$ cat src/rtl/mu0_pkg.sv
// Shared constants and types for the MU0 registered 1-to-2 demultiplexer.
package mu0_pkg;

   localparam int MU0_WIDTH = 16;

   // Channel select encodings on S
   localparam logic MU0_SEL_A = 1'b0;
   localparam logic MU0_SEL_B = 1'b1;

   // Occupancy of a one-entry channel holding register
   typedef enum logic {
      CH_EMPTY = 1'b0,
      CH_FULL  = 1'b1
   } ch_state_t;

endpackage

$ cat src/rtl/mu0_hold_reg16.sv
// One-entry holding register with a valid/ready handshake on its output side.
//
//   state    | meaning
//   ---------+------------------------------------------------
//   CH_EMPTY | no word held, Valid = 0, Q keeps its last word
//   CH_FULL  | Q holds an unconsumed word, Valid = 1
//
// Load must only be raised while CanLoad is high. The caller enforces this.
module mu0_hold_reg16
   import mu0_pkg::*;
#(
   parameter int WIDTH = MU0_WIDTH
) (
   input  logic             Clk,
   input  logic             nReset,
   input  logic             Load,
   input  logic [WIDTH-1:0] Din,
   output logic [WIDTH-1:0] Q,
   output logic             Valid,
   input  logic             Ready,
   output logic             CanLoad
);

   ch_state_t state;

   // Channel occupancy and held word; a drain leaves Q untouched.
   always_ff @(posedge Clk or negedge nReset) begin
      if (!nReset) begin
         state <= CH_EMPTY;
         Q     <= '0;
      end else begin
         case (state)
            CH_EMPTY: begin
               if (Load) begin
                  state <= CH_FULL;
                  Q     <= Din;
               end
            end
            CH_FULL: begin
               if (Load) begin
                  Q <= Din;
               end else if (Ready) begin
                  state <= CH_EMPTY;
               end
            end
            default: state <= CH_EMPTY;
         endcase
      end
   end

   assign Valid   = (state == CH_FULL);
   assign CanLoad = (state == CH_EMPTY) || Ready;

endmodule

$ cat src/rtl/mu0_demux16_reg.sv
// Registered 1-to-2 demultiplexer: steers D into channel A or B by S.
// InReady depends only on the selected channel, so a stalled channel never
// blocks traffic to the other one. No combinational path exists from D to Q.
module mu0_demux16_reg
   import mu0_pkg::*;
#(
   parameter int WIDTH = MU0_WIDTH
) (
   input  logic             Clk,
   input  logic             nReset,
   input  logic [WIDTH-1:0] D,
   input  logic             S,
   input  logic             InValid,
   output logic             InReady,
   output logic [WIDTH-1:0] QA,
   output logic             AValid,
   input  logic             AReady,
   output logic [WIDTH-1:0] QB,
   output logic             BValid,
   input  logic             BReady
);

   logic a_can_load;
   logic b_can_load;
   logic in_fire;
   logic load_a;
   logic load_b;

   // Ready mux plus gating by nReset so nothing is accepted while in reset.
   always_comb begin
      InReady = 1'b0;
      if (nReset) begin
         InReady = (S == MU0_SEL_B) ? b_can_load : a_can_load;
      end
   end

   assign in_fire = InValid && InReady;
   assign load_a  = in_fire && (S == MU0_SEL_A);
   assign load_b  = in_fire && (S == MU0_SEL_B);

   mu0_hold_reg16 #(.WIDTH(WIDTH)) u_ch_a (
      .Clk     (Clk),
      .nReset  (nReset),
      .Load    (load_a),
      .Din     (D),
      .Q       (QA),
      .Valid   (AValid),
      .Ready   (AReady),
      .CanLoad (a_can_load)
   );

   mu0_hold_reg16 #(.WIDTH(WIDTH)) u_ch_b (
      .Clk     (Clk),
      .nReset  (nReset),
      .Load    (load_b),
      .Din     (D),
      .Q       (QB),
      .Valid   (BValid),
      .Ready   (BReady),
      .CanLoad (b_can_load)
   );

endmodule

$ cat config.mk
export PLATFORM = asap7
export DESIGN_NAME = mu0_demux16_reg
export DESIGN_NICKNAME = d
export VERILOG_FILES = /design/src/rtl/mu0_pkg.sv /design/src/rtl/mu0_hold_reg16.sv /design/src/rtl/mu0_demux16_reg.sv
export SDC_FILE = /design/constraint.sdc
export NUM_CORES = 1
export LEC_CHECK = 0
export ABC_AREA = 1
export BUFFER_PORTS_ARGS = -buffer_cell BUFx4_ASAP7_75t_R
export CORE_UTILIZATION = 57
export CORNER = BC
export DETAILED_ROUTE_END_ITERATION = 16
export GPL_TIMING_DRIVEN = 1
export PLACE_DENSITY = 0.95
export SYNTH_ARGS = -nofsm -noshare
export SYNTH_HDL_FRONTEND = slang
export SYNTH_SLANG_ARGS = --single-unit
export TNS_END_PERCENT = 100
$ cat constraint.sdc
# times in ps, capacitances in fF
create_clock -name Clk -period 335 [get_ports Clk]
set_input_delay 0 -clock Clk [delete_from_list [all_inputs] [get_ports Clk]]
set_output_delay 0 -clock Clk [all_outputs]
set_load 0.5 [all_outputs]
Yosys cells after proc, flatten, opt, wreduce, memory -nomap -nowiden
Index checks and enable logic that the tools add are counted.
Storage, ports and cells
  register bits after elaboration: 34
  input port bits: 22
  output and inout bits: 35
  word-level logic and storage cells: 24
Cells by class
  muxes and demuxes: 12
  bitwise logic cells: 3
  reduce and logical (&&, ||, !) cells: 5
Operators with widths (count)
  16-bit two-way mux: 2
  1-bit two-way mux: 8
  1-bit case mux with 2 select lines: 2
  1-bit logical AND: 3
  1-bit inverter: 3
  1-bit logical OR: 2

Logic depth before layout (Yosys ltp)
Gate-level depths: netlist of run 1.
  depth after elaboration: 8
  mapped depth: 7
  depth with buffers taken out: 6

Hierarchy
Synthesis of run 1 repeated with hierarchy kept, for this count alone.
Unflattened totals
  cell total of the unflattened synthesis: 155
  area total of the unflattened synthesis: 23.970 µm²
Modules (own cells, without submodules)
  mu0_hold_reg16: instances 2, cells an instance 74, area each 11.591 µm², sequential area each 6.444 µm²
  mu0_demux16_reg: instances 1, cells an instance 7, area each 0.787 µm², sequential area each 0.000 µm²

Least setup slack after synthesis of run 1
OpenSTA, ideal clock, no wires.
  path type: register -> register
  from: reg u_ch_b.state, in the netlist u_ch_b.Valid
  to: reg u_ch_a.Q[10]
  setup time: 14.8 ps
  arrival time: 144.6 ps
  data required time: 320.2 ps
  setup slack: 175.7 ps
  cell stages (with the launch flop): 7
  buffers on the path: 1
  clock period less this slack: 159.3 ps
  cell sequence: DFFASRHQNx1 OAI21x1 AOI21x1 NAND3x2 BUFx12f NOR2x2 NOR2x2
Between the ends
  cells in the longest elaborated chain, start to end: 6
Ends and longest elaborated chain
  start: declaration: line mu0_hold_reg16.sv:24  | ch_state_t state;
  start signal: assignment: line mu0_hold_reg16.sv:29  | state <= CH_EMPTY;
  start signal: assignment: line mu0_hold_reg16.sv:35  | state <= CH_FULL;
  start signal: assignment: line mu0_hold_reg16.sv:43  | state <= CH_EMPTY;
  1-bit inverter
  1-bit logical OR: line mu0_hold_reg16.sv:52  | assign CanLoad = (state == CH_EMPTY) || Ready;
  1-bit two-way mux: line mu0_demux16_reg.sv:33  | InReady = (S == MU0_SEL_B) ? b_can_load : a_can_load;
  1-bit two-way mux: line mu0_demux16_reg.sv:32  | if (nReset) begin
  net InReady: line mu0_demux16_reg.sv:14  | output logic InReady,
  1-bit logical AND: line mu0_demux16_reg.sv:37  | assign in_fire = InValid && InReady;
  1-bit logical AND: line mu0_demux16_reg.sv:38  | assign load_a = in_fire && (S == MU0_SEL_A);
  end signal: assignment: line mu0_hold_reg16.sv:36  | Q <= Din;
  end signal: assignment: line mu0_hold_reg16.sv:41  | Q <= Din;
  end: declaration: line mu0_hold_reg16.sv:18  | output logic [WIDTH-1:0] Q,
The timed path passes the listed nets, and every way through them passes these cells.
A chain may end at the register's enable or synchronous reset.

Final worst setup path of run 1
  from: reg u_ch_b.state, in the netlist u_ch_b.Valid
  to: reg u_ch_b.Q[6]
Between the ends
  cells in the longest elaborated chain, start to end: 6
Ends and longest elaborated chain
  1-bit inverter
  1-bit logical OR: line mu0_hold_reg16.sv:52
  1-bit two-way mux: line mu0_demux16_reg.sv:33
  1-bit two-way mux: line mu0_demux16_reg.sv:32
  1-bit logical AND: line mu0_demux16_reg.sv:37
  1-bit logical AND: line mu0_demux16_reg.sv:39  | assign load_b = in_fire && (S == MU0_SEL_B);
  end signal: assignment: line mu0_hold_reg16.sv:36
  end signal: assignment: line mu0_hold_reg16.sv:41
  end: declaration: line mu0_hold_reg16.sv:18
Every way passes these cells.

==> reports/metrics.cfg, run 1 <==
[placement]
place.gp.congestion = 0.5132
io_buffer_count = 56
dp_hpwl_um = 396.4

[floorplanning]
io_pins = 57
rows = 24
start_util_pct = 60.12
die_w_um = 8.764
fp.dieArea_sq_um = 76.81
core_sq_um = 43.39
dieHeight_um = 8.764

[global_routing]
grt_max_degree = 35
grt_pass1_wl_um = 1040
grt_usage_pct = 11.18
grt_remaining_overflow = 0
grt_pass1_vias = 1991

[sta]
setup-violations-final = 0
fin_crit_sh_pct = 65.19
final.setup_skew_ps = 3.206
worst-slew-pin-transition_ps = 118.9
report.final.slew_viol_count = 0
max_slew_margin_pct = 62.86
hold_ws_ps = 2.834
fin_crit_ps = 218.4
max_clock_freq_mhz = 4579
hold_viol = 0
setup_tns_ps = 0
rsz0062_at_grt = no

[finish]
area_growth_pct = 43.49
drive_gt1_share_pct = 42.52
diodes = 0
finalNetCount = 322

[setup_path]
r2r_cells = 5
reg2reg_slack_ps = 117
cp_slowest_cell = OR4x1
r2r_start = u_ch_b.Valid
cp.required_ps = 367
endpoint_kind = flop
crit_type = flop to flop
reg2reg_to = u_ch_b.Q[6]
arrival_ps = 251
path_common_cell = NOR2x1
critPathMaxStageDelay_ps = 61
start_kind = flop
critPathMaxFanout = 21
path_cells = NOR2x1, OR4x1, BUFx3, NOR2x1, AOI21x1

[yosys]
ys.flop_type = DFFASRHQNx1
synth-seq-area-share_pct = 49.41
synthCells = 171
ys_warn_count = 1
synth_cell_types = 17
netlist_area_sq_um = 26.08
synthTopCellsByCount = INVx1 (36), DFFASRHQNx1 (34), AOI21x1 (33)
ys_ff_latch = 34
synthArstFlopShare_pct = 100.0
synthTopCellsByArea = DFFASRHQNx1 (49%), AOI21x1 (15%), NOR2x2 (11%), NOR2x1 (10%), INVx1 (6.0%)
avgSynthCellArea_sq_um = 0.1525
yosysMostFrequentCell = INVx1
yosysTopAreaCellShare_pct = 49.41
synth_area_leader_cell = DFFASRHQNx1

[routing]
drc = 0
vias_per_cell = 5.797
firstDrtPassIters = 3
drt_iter0_drc = 17
wl_per_cell_um = 1.854
routed_wl_um = 647
num_vias = 2023
antenna_left = 0

[hold_path]
hold-path-cell-count = 5
hold_class = input port to flop
hp-start = D[2]
hold_path_end = u_ch_a.Q[2]

[status]
status = completed

[pwr]
p_per_area_nw_per_um2 = 12660
power_w = 0.0004739
vdd_ir_drop_max_mv = 2.509
power_leakage_nw = 17.94

[clock_network]
clock_latency_ps = 39
clock_sinks = 34
cts_buffer_depth = 2
postCtsSetupRepairBufs = 0
h-tree-depth = 2
cts_resized = 0
cts_buffers = 5
path_clk_slew_ps = 24
cts_tree = built
ctsRootBufferMaster = BUFx2

[run]
maxCapViolations = 0

-- stage by stage --
| stage | setup WS, ps | cell area, sq um | util [%] | instances |
|---|---|---|---|---|
| 2_1_floorplan | 175.7 | 27.53 | - | 204 |
| 3_3_place_gp | 128.9 | 33.67 | 77.59 | 301 |
| 3_5_place_dp | 125.2 | 33.67 | 77.59 | 301 |
| 4_1_cts | 126.5 | 37.43 | 86.26 | 349 |
| 5_1_grt | 113.9 | 37.43 | 86.26 | 349 |
| 6_report | 116.6 | 37.43 | 86.26 | 349 |
-- metal layers --
layer	wire length, um	GRT usage (%)	vias to the layer above
M4	77	4.075	48
M2	190	22.41	1075
M5	39	5.051	0
M3	338	23.22	170
M1	-	-	730
M7	0	0	-
M6	0	0	0
-- critical path, delay by kind of cell (launching register included) --
kind	cells	cell delay (ps)
buf+inv	1	46
flops	1	53
compound gates	1	10
simple gates	3	94
-- cell families after synthesis --
group / Yosys count / synth area share (%)
simple gates: 52 / 22.75
buf+inv: 46 / 10.68
compound gates: 38 / 16.99
flops: 34 / 49.41
other cells: 1 / 0.1677
-- power by group --
part / switching, W / total (W) / internal (W)
Combinational: 0.0000763 / 0.000168 / 0.0000916
Clock: 0.0000529 / 0.000110 / 0.0000573
Sequential: 0.0000183 / 0.000196 / 0.000177
-- cells in the final DEF, fill, tap and decap left out, types with 2 or more instances in the layout --
cell type / count
AO21x1: 2
AOI21x1: 33
BUFx2: 46
BUFx3: 2
BUFx4: 56
DFFASRHQNx1: 34
INVx1: 36
NOR2x1: 30
NOR2x2: 20
OAI21x1: 2
TIEHIx1: 34
-- registers in the layout, summed over array words and instances, names as in the netlist --
register / flops
u_ch_b.Valid: 1
u_ch_b.Q: 16
u_ch_a.Valid: 1
u_ch_a.Q: 16
-- area by class of cell --
class / count / area (sq um)
sequential: 34 / 12.89
timing repair buffer: 98 / 8.806
inverter: 37 / 1.633
clock buffer: 8 / 0.8456
fill: 147 / 5.963
tie: 34 / 1.487
multi-input combinational: 90 / 10.37
tap: 48 / 1.400
-- what timing repair did --
action | in CTS | in global routing
endpoints found under the setup margin | 0 | 0
hold endpoints to repair | 68 | 0
hold buffers | 40 | 0
-- how the worst max path moves through the flow --
stage | startpoint | endpoint | slack [ps] | cells after the start
floorplan | u_ch_b.Valid | u_ch_a.Q[10] | 176 | 6
CTS | u_ch_b.Valid | u_ch_b.Q[10] | 126 | 5
global placement | S | u_ch_b.Q[6] | 129 | 6
global route | u_ch_b.Valid | u_ch_b.Q[6] | 114 | 5
finish | u_ch_b.Valid | u_ch_b.Q[6] | 117 | 5
detailed placement | nReset | u_ch_b.Q[11] | 125 | 6
(Power assumes the default switching activity.)
==> run 2: changes to the inputs <==
--- a/config.mk
+++ b/config.mk
@@ -7,11 +7,11 @@
 export LEC_CHECK = 0
 export ABC_AREA = 1
 export BUFFER_PORTS_ARGS = -buffer_cell BUFx4_ASAP7_75t_R
-export CORE_UTILIZATION = 57
+export CORE_UTILIZATION = 53
 export CORNER = BC
 export DETAILED_ROUTE_END_ITERATION = 16
 export GPL_TIMING_DRIVEN = 1
-export PLACE_DENSITY = 0.95
+export PLACE_DENSITY = 0.9
 export SYNTH_ARGS = -nofsm -noshare
 export SYNTH_HDL_FRONTEND = slang
 export SYNTH_SLANG_ARGS = --single-unit
==> constraint.sdc (replaced) <==
# times in ps, capacitances in fF
create_clock -name Clk -period 230 [get_ports Clk]
set_input_delay 0 -clock Clk [delete_from_list [all_inputs] [get_ports Clk]]
set_output_delay 0 -clock Clk [all_outputs]
set_load 0.5 [all_outputs]
==> run 2 against run 1 <==
Register-to-register slack worse by 82 ps. Largest power group unchanged. Non-clock buffer count is 5 higher. Routed wire length is 18% lower. Worst setup slack worse by 82 ps. Core utilization is 5.7 points lower. First-iteration DRC count is 41% lower. Clock skew is 0.24 ps higher.
==> reports/metrics.cfg, run 2 (synthesis results as in run 1) <==
[placement]
place.gp.congestion = 0.5392  ; was 0.5132
post-place-cells = 305  ; was 301
dp_hpwl_um = 366.1  ; was 396.4 um
io_buffer_count = 56  ; unchanged

[sta]
max_clock_freq_mhz = 5108  ; was 4579 MHz
fin_crit_ps = 195.8  ; was 218.4 ps
setup-violations-final = 0  ; unchanged
report.final.slew_viol_count = 0  ; unchanged
max_slew_margin_pct = 65.45  ; was 62.86%
worst-slew-pin-transition_ps = 110.6  ; was 118.9 ps
rsz0062_at_grt = no  ; unchanged
final.setup_skew_ps = 3.446  ; was 3.206 ps
setup_tns_ps = 0  ; unchanged
fin_crit_sh_pct = 85.12  ; was 65.19%
hold_viol = 0  ; unchanged

[finish]
final_common_cell = BUFx4  ; unchanged
area_growth_pct = 45.16  ; was 43.49%
regArea_sq_um = 12.89  ; unchanged
finalNetCount = 327  ; was 322
instances_no_fill = 355  ; was 349
final_cell_mix = BUFx4 (56), BUFx2 (48), INVx1 (36), DFFASRHQNx1 (34), TIEHIx1 (34)  ; was BUFx4 (56), BUFx2 (46), INVx1 (36), DFFASRHQNx1 (34), TIEHIx1 (34)
nFillCells = 200  ; was 147
multi_input_area_sq_um = 10.37  ; unchanged
diodes = 0  ; unchanged
drive_gt1_share_pct = 43.28  ; was 42.52%
reg_top3 = u_ch_a.Q (16), u_ch_b.Q (16)  ; unchanged

[pwr]
p_int_w = 0.0004836  ; was 0.0003263 W
power_leakage_nw = 18.25  ; was 17.94 nW
power.share.combinational_pct = 35.7  ; was 35.4%
vdd_ir_drop_max_mv = 3.846  ; was 2.509 mV
p_switching_w = 0.0002032  ; was 0.0001476 W
p_sw_share_pct = 29.59  ; was 31.15%
p_per_area_nw_per_um2 = 18140  ; was 12,660 nW/um^2
share_seq_of_total_power_pct = 41.1  ; was 41.3%
clkPwrFrac_pct = 23.3  ; about the same

[setup_path]
cp_slowest_cell = DFFASRHQNx1  ; was OR4x1
r2r_cells = 6  ; was 5
cp.required_ps = 259  ; was 367 ps
critPathMaxStageDelay_ps = 53  ; was 61 ps
reg2reg_slack_ps = 34  ; was 117 ps
endpoint_kind = flop  ; unchanged
r2r_start = u_ch_b.Valid  ; unchanged
arrival_ps = 224  ; was 251 ps
crit_type = flop to flop  ; unchanged
start_kind = flop  ; unchanged
path_cells = OAI21x1, AOI21x1, NAND3x2, NOR2x2, NOR2x2, BUFx2  ; was NOR2x1, OR4x1, BUFx3, NOR2x1, AOI21x1
critPathMaxFanout = 16  ; was 21
path_common_cell = NOR2x2  ; was NOR2x1
worstSetupStartpoint = u_ch_b.Valid  ; unchanged

[floorplanning]
core_sq_um = 47.02  ; was 43.39 sq um
die_w_um = 9.015  ; was 8.764 um
io_pins = 57  ; unchanged
dieHeight_um = 9.015  ; was 8.764 um
fp.dieArea_sq_um = 81.27  ; was 76.81 sq um
rows = 25  ; was 24
start_util_pct = 55.47  ; was 60.12%

[clock_network]
clock_latency_ps = 37  ; was 39 ps
cts_tree = built  ; unchanged
ctsRootBufferMaster = BUFx2  ; unchanged
clock_sinks = 34  ; unchanged
cts_resized = 0  ; unchanged
postCtsSetupRepairBufs = 0  ; unchanged
cts_buffers = 5  ; unchanged
path_clk_slew_ps = 24  ; about the same
hold_buffers = 43  ; was 40
cts_buffer_depth = 2  ; unchanged
h-tree-depth = 2  ; unchanged

[run]
maxCapViolations = 0  ; unchanged

[global_routing]
grt_remaining_overflow = 0  ; unchanged
grt_pass1_wl_um = 904  ; was 1040 um
grt_usage_pct = 9.190  ; was 11.18%
grt_max_degree = 35  ; unchanged
grt_pass1_vias = 1892  ; was 1,991

[routing]
drt-m2-wl_um = 166  ; was 190 um
wl_m4_um = 60  ; was 77 um
vias_per_cell = 5.324  ; was 5.797
firstDrtPassIters = 4  ; was 3
num_vias = 1890  ; was 2,023
wl_m3_um = 264  ; was 338 um
drc = 0  ; unchanged
routed_wl_um = 533  ; was 647 um
drt_iter0_drc = 10  ; was 17
antenna_left = 0  ; unchanged
wl_per_cell_um = 1.501  ; was 1.854 um

[status]
status = completed  ; unchanged

[hold_path]
hold_class = input port to flop  ; unchanged
hp-start = D[14]  ; was D[2]
hold-path-cell-count = 5  ; unchanged

-- run 2: changes by cell type in the layout (fill, tap and decap cells not counted) --
cell / delta
BUFx3: +2
BUFx12: +1
BUFx2: +2
BUFx8: -1
-- run 2: power by group through the flow --
| stage | Clock (W) | Sequential, W | Combinational, W |
|---|---|---|---|
| 6_report | 0.000160 | 0.000282 | 0.000245 |
| 5_1_grt | 0.000168 | 0.000284 | 0.000258 |
| 4_1_cts | 0.000161 | 0.000282 | 0.000246 |
| 3_5_place_dp | 0 | 0.000288 | 0.000226 |
| 3_3_place_gp | 0 | 0.000287 | 0.000223 |
| 2_1_floorplan | 0 | 0.000286 | 0.000117 |
-- run 2: path summary, 6_finish.rpt --
path | end
worst max-delay path | u_ch_a.Q[9]
worst min-delay path | u_ch_a.Q[14]
worst max register to register | u_ch_a.Q[9]
worst min register to register | u_ch_b.Q[2]
max in group asynchronous | u_ch_a.Q[4]
min in group asynchronous | u_ch_b.Q[8]
-- run 2: stage by stage --
stage | worst slack, ps | cell area [sq um] | hold slack, ps | power [W] | util, %
after floorplan | 70.65 | 27.53 | -16.90 | 0.0004030 | -
after global placement | 51.21 | 33.90 | 20.50 | 0.0005107 | 72.09
after detailed placement | 47.09 | 33.90 | 20.69 | 0.0005137 | 72.09
after CTS | 34.12 | 37.86 | 3.077 | 0.0006890 | 80.53
after global routing | 26.49 | 37.86 | 3.034 | 0.0007104 | 80.53
final | 34.23 | 37.86 | 4.046 | 0.0006868 | 80.53
-- run 2: per-layer routing --
metal  global-route usage (%)  vias up  share of wire (%)
M5                      4.907        0                7.7
M6                          0        0                  0
M7                          0        -                  0
M3                      17.94      135                 50
M1                          -      739                  -
M4                      3.750       43                 11
M2                      18.79      973                 31
-- run 2: area by class of cell --
type                    count  area share (%)
clock buffers               7           2.195
inverters                  37           4.313
multi-input cells          90           27.38
flip-flops and latches     34           34.04
well taps                  50           3.851
tie cells                  34           3.928
repair buffers            103           24.30
-- run 2: critical path: cells and delay by family, from the launching register on --
kind	cells	cell delay [ps]
buf+inv	1	14
simple gates	3	80
flops	1	53
compound gates	2	37
==> run 3: changes to the inputs <==
--- a/config.mk
+++ b/config.mk
@@ -11,7 +11,8 @@
 export CORNER = BC
 export DETAILED_ROUTE_END_ITERATION = 16
 export GPL_TIMING_DRIVEN = 1
-export PLACE_DENSITY = 0.9
+export PLACE_DENSITY = 0.79
+export SLEW_MARGIN = 20
 export SYNTH_ARGS = -nofsm -noshare
 export SYNTH_HDL_FRONTEND = slang
 export SYNTH_SLANG_ARGS = --single-unit
==> constraint.sdc (replaced) <==
# times in ps, capacitances in fF
create_clock -name Clk -period 230 [get_ports Clk]
set_input_delay 0 -clock Clk [delete_from_list [all_inputs] [get_ports Clk]]
set_output_delay 0 -clock Clk [all_outputs]
set_load 10 [all_outputs]
==> run 3 against run 2 <==
Largest cell class unchanged. Register-to-register slack better by 4 ps. Die area unchanged. Sequential power about the same. Total power rose by 23%. Critical endpoint is now u_ch_a.Q[2]. Critical path depth shrank 1. Count of clock-buffer cells in the layout rose by 1. Largest power group is now combinational logic.
==> reports/metrics.cfg, run 3 (synthesis results as in run 1) <==
[clock_network]
cts_buffers = 5  ; unchanged
postCtsSetupRepairBufs = 0  ; unchanged
h-tree-depth = 2  ; unchanged
hold_buffers = 40  ; was 43
cts_resized = 0  ; unchanged
path_clk_slew_ps = 24  ; about the same
ctsRootBufferMaster = BUFx2  ; unchanged
cts_tree = built  ; unchanged
clock_sinks = 34  ; unchanged
clock_latency_ps = 37  ; about the same
cts_buffer_depth = 2  ; unchanged

[finish]
reg_top3 = u_ch_a.Q (16), u_ch_b.Q (16)  ; unchanged
final_common_cell = BUFx4  ; unchanged
diodes = 0  ; unchanged
finalNetCount = 324  ; was 327
instances_no_fill = 353  ; was 355
final_cell_mix = BUFx4 (56), BUFx2 (46), INVx1 (36), DFFASRHQNx1 (34), TIEHIx1 (34)  ; was BUFx4 (56), BUFx2 (48), INVx1 (36), DFFASRHQNx1 (34), TIEHIx1 (34)
area_growth_pct = 44.38  ; was 45.16%
nFillCells = 219  ; was 200
final_design_area_no_fill_sq_um = 37.66  ; was 37.86 sq um
drive_gt1_share_pct = 42.90  ; was 43.28%

[sta]
fin_crit_sh_pct = 83.34  ; was 85.12%
setup-violations-final = 0  ; unchanged
setup_tns_ps = 0  ; unchanged
max_clock_freq_mhz = 5217  ; was 5108 MHz
fin_crit_ps = 191.7  ; was 195.8 ps
hold_viol = 0  ; unchanged
report.final.slew_viol_count = 0  ; unchanged
max_slew_margin_pct = 64.84  ; was 65.45%
worst-slew-pin-transition_ps = 112.5  ; was 110.6 ps
rsz0062_at_grt = no  ; unchanged
final.setup_skew_ps = 2.593  ; was 3.446 ps

[pwr]
p_per_area_nw_per_um2 = 22370  ; was 18,140 nW/um^2
vdd_ir_drop_max_mv = 4.531  ; was 3.846 mV
power_w = 0.0008424  ; was 0.0006868 W
power_leakage_nw = 18.06  ; was 18.25 nW

[routing]
routed_wl_um = 517  ; was 533 um
num_vias = 1904  ; was 1,890
drt_iter0_drc = 19  ; was 10
vias_per_cell = 5.394  ; was 5.324
wl_per_cell_um = 1.465  ; was 1.501 um
firstDrtPassIters = 3  ; was 4
antenna_left = 0  ; unchanged
drc = 0  ; unchanged

[floorplanning]
start_util_pct = 55.47  ; unchanged
dieHeight_um = 9.015  ; unchanged
core_sq_um = 47.02  ; unchanged
die_w_um = 9.015  ; unchanged
fp.dieArea_sq_um = 81.27  ; unchanged
rows = 25  ; unchanged
io_pins = 57  ; unchanged

[global_routing]
grt_usage_pct = 8.623  ; was 9.190%
grt_max_degree = 35  ; unchanged
grt_remaining_overflow = 0  ; unchanged
grt_pass1_wl_um = 849  ; was 904 um
grt_pass1_vias = 1872  ; was 1,892

[status]
status = completed  ; unchanged

[setup_path]
r2r_start = u_ch_b.Valid  ; unchanged
arrival_ps = 218  ; was 224 ps
crit_type = flop to flop  ; unchanged
start_kind = flop  ; unchanged
cp.required_ps = 257  ; was 259 ps
critPathMaxFanout = 16  ; unchanged
worstSetupStartpoint = u_ch_b.Valid  ; unchanged
endpoint_kind = flop  ; unchanged

[placement]
post-place-cells = 305  ; unchanged
place.gp.congestion = 0.5010  ; was 0.5392
dp_hpwl_um = 354.3  ; was 366.1 um
io_buffer_count = 56  ; unchanged
dpl_cell_area_sq_um = 33.90  ; unchanged

[run]
maxCapViolations = 0  ; unchanged

[hold_path]
hold_class = input port to flop  ; unchanged
hp-start = D[14]  ; unchanged

-- run 3: path summary, 6_finish.rpt --
check / end / slack (ps) / cells after the start
min: u_ch_b.Q[14] / 3 / 5
max in group asynchronous: u_ch_b.Q[6] / 200 / 4
max: u_ch_a.Q[2] / 38 / 5
max reg2reg: u_ch_a.Q[2] / 38 / 5
min in group asynchronous: u_ch_a.Q[8] / 10 / 4
min reg2reg: u_ch_b.Q[8] / 40 / 1
-- run 3: area by class of cell --
type | instances | area, sq um | area share (%)
Tap cell | 50 | 1.458 | 3.871
Sequential cell | 34 | 12.89 | 34.22
Clock buffer | 8 | 0.8456 | 2.245
Timing Repair Buffer | 100 | 8.981 | 23.85
Multi-Input combinational cell | 90 | 10.37 | 27.53
Tie cell | 34 | 1.487 | 3.949
Inverter | 37 | 1.633 | 4.336
-- run 3: per-layer routing --
metal	vias up	wire length (um)	track usage, %
M7	-	0	0
M6	0	0	0
M5	0	32	4.035
M4	39	52	3.542
M3	133	256	16.81
M2	998	175	18.11
M1	734	-	-
-- run 3: critical path, cell delays in order (launching register included) --
cell,delay (ps)
DFFASRHQNx1,53
OAI21x1,19
AOI21x1,18
NAND3x2,51
NOR2x1,22
NOR2x1,11
-- run 3: where the power goes --
part           internal (W)  leakage [nW]  switching (W)  total (W)
clock network     0.0000835         0.641      0.0000752   0.000159
logic              0.000137          13.3       0.000264   0.000401
registers          0.000258          4.16      0.0000242   0.000283
total              0.000479          18.1       0.000363   0.000842
-- run 3: through the flow --
stage	hold WS (ps)	utilization [%]	setup slack [ps]
6_report	3.413	80.09	38.32
5_1_grt	1.356	80.09	32.81
4_1_cts	1.988	80.09	42.41
3_5_place_dp	20.72	72.09	46.54
3_3_place_gp	20.29	72.09	50.38
2_1_floorplan	-16.90	-	39.75
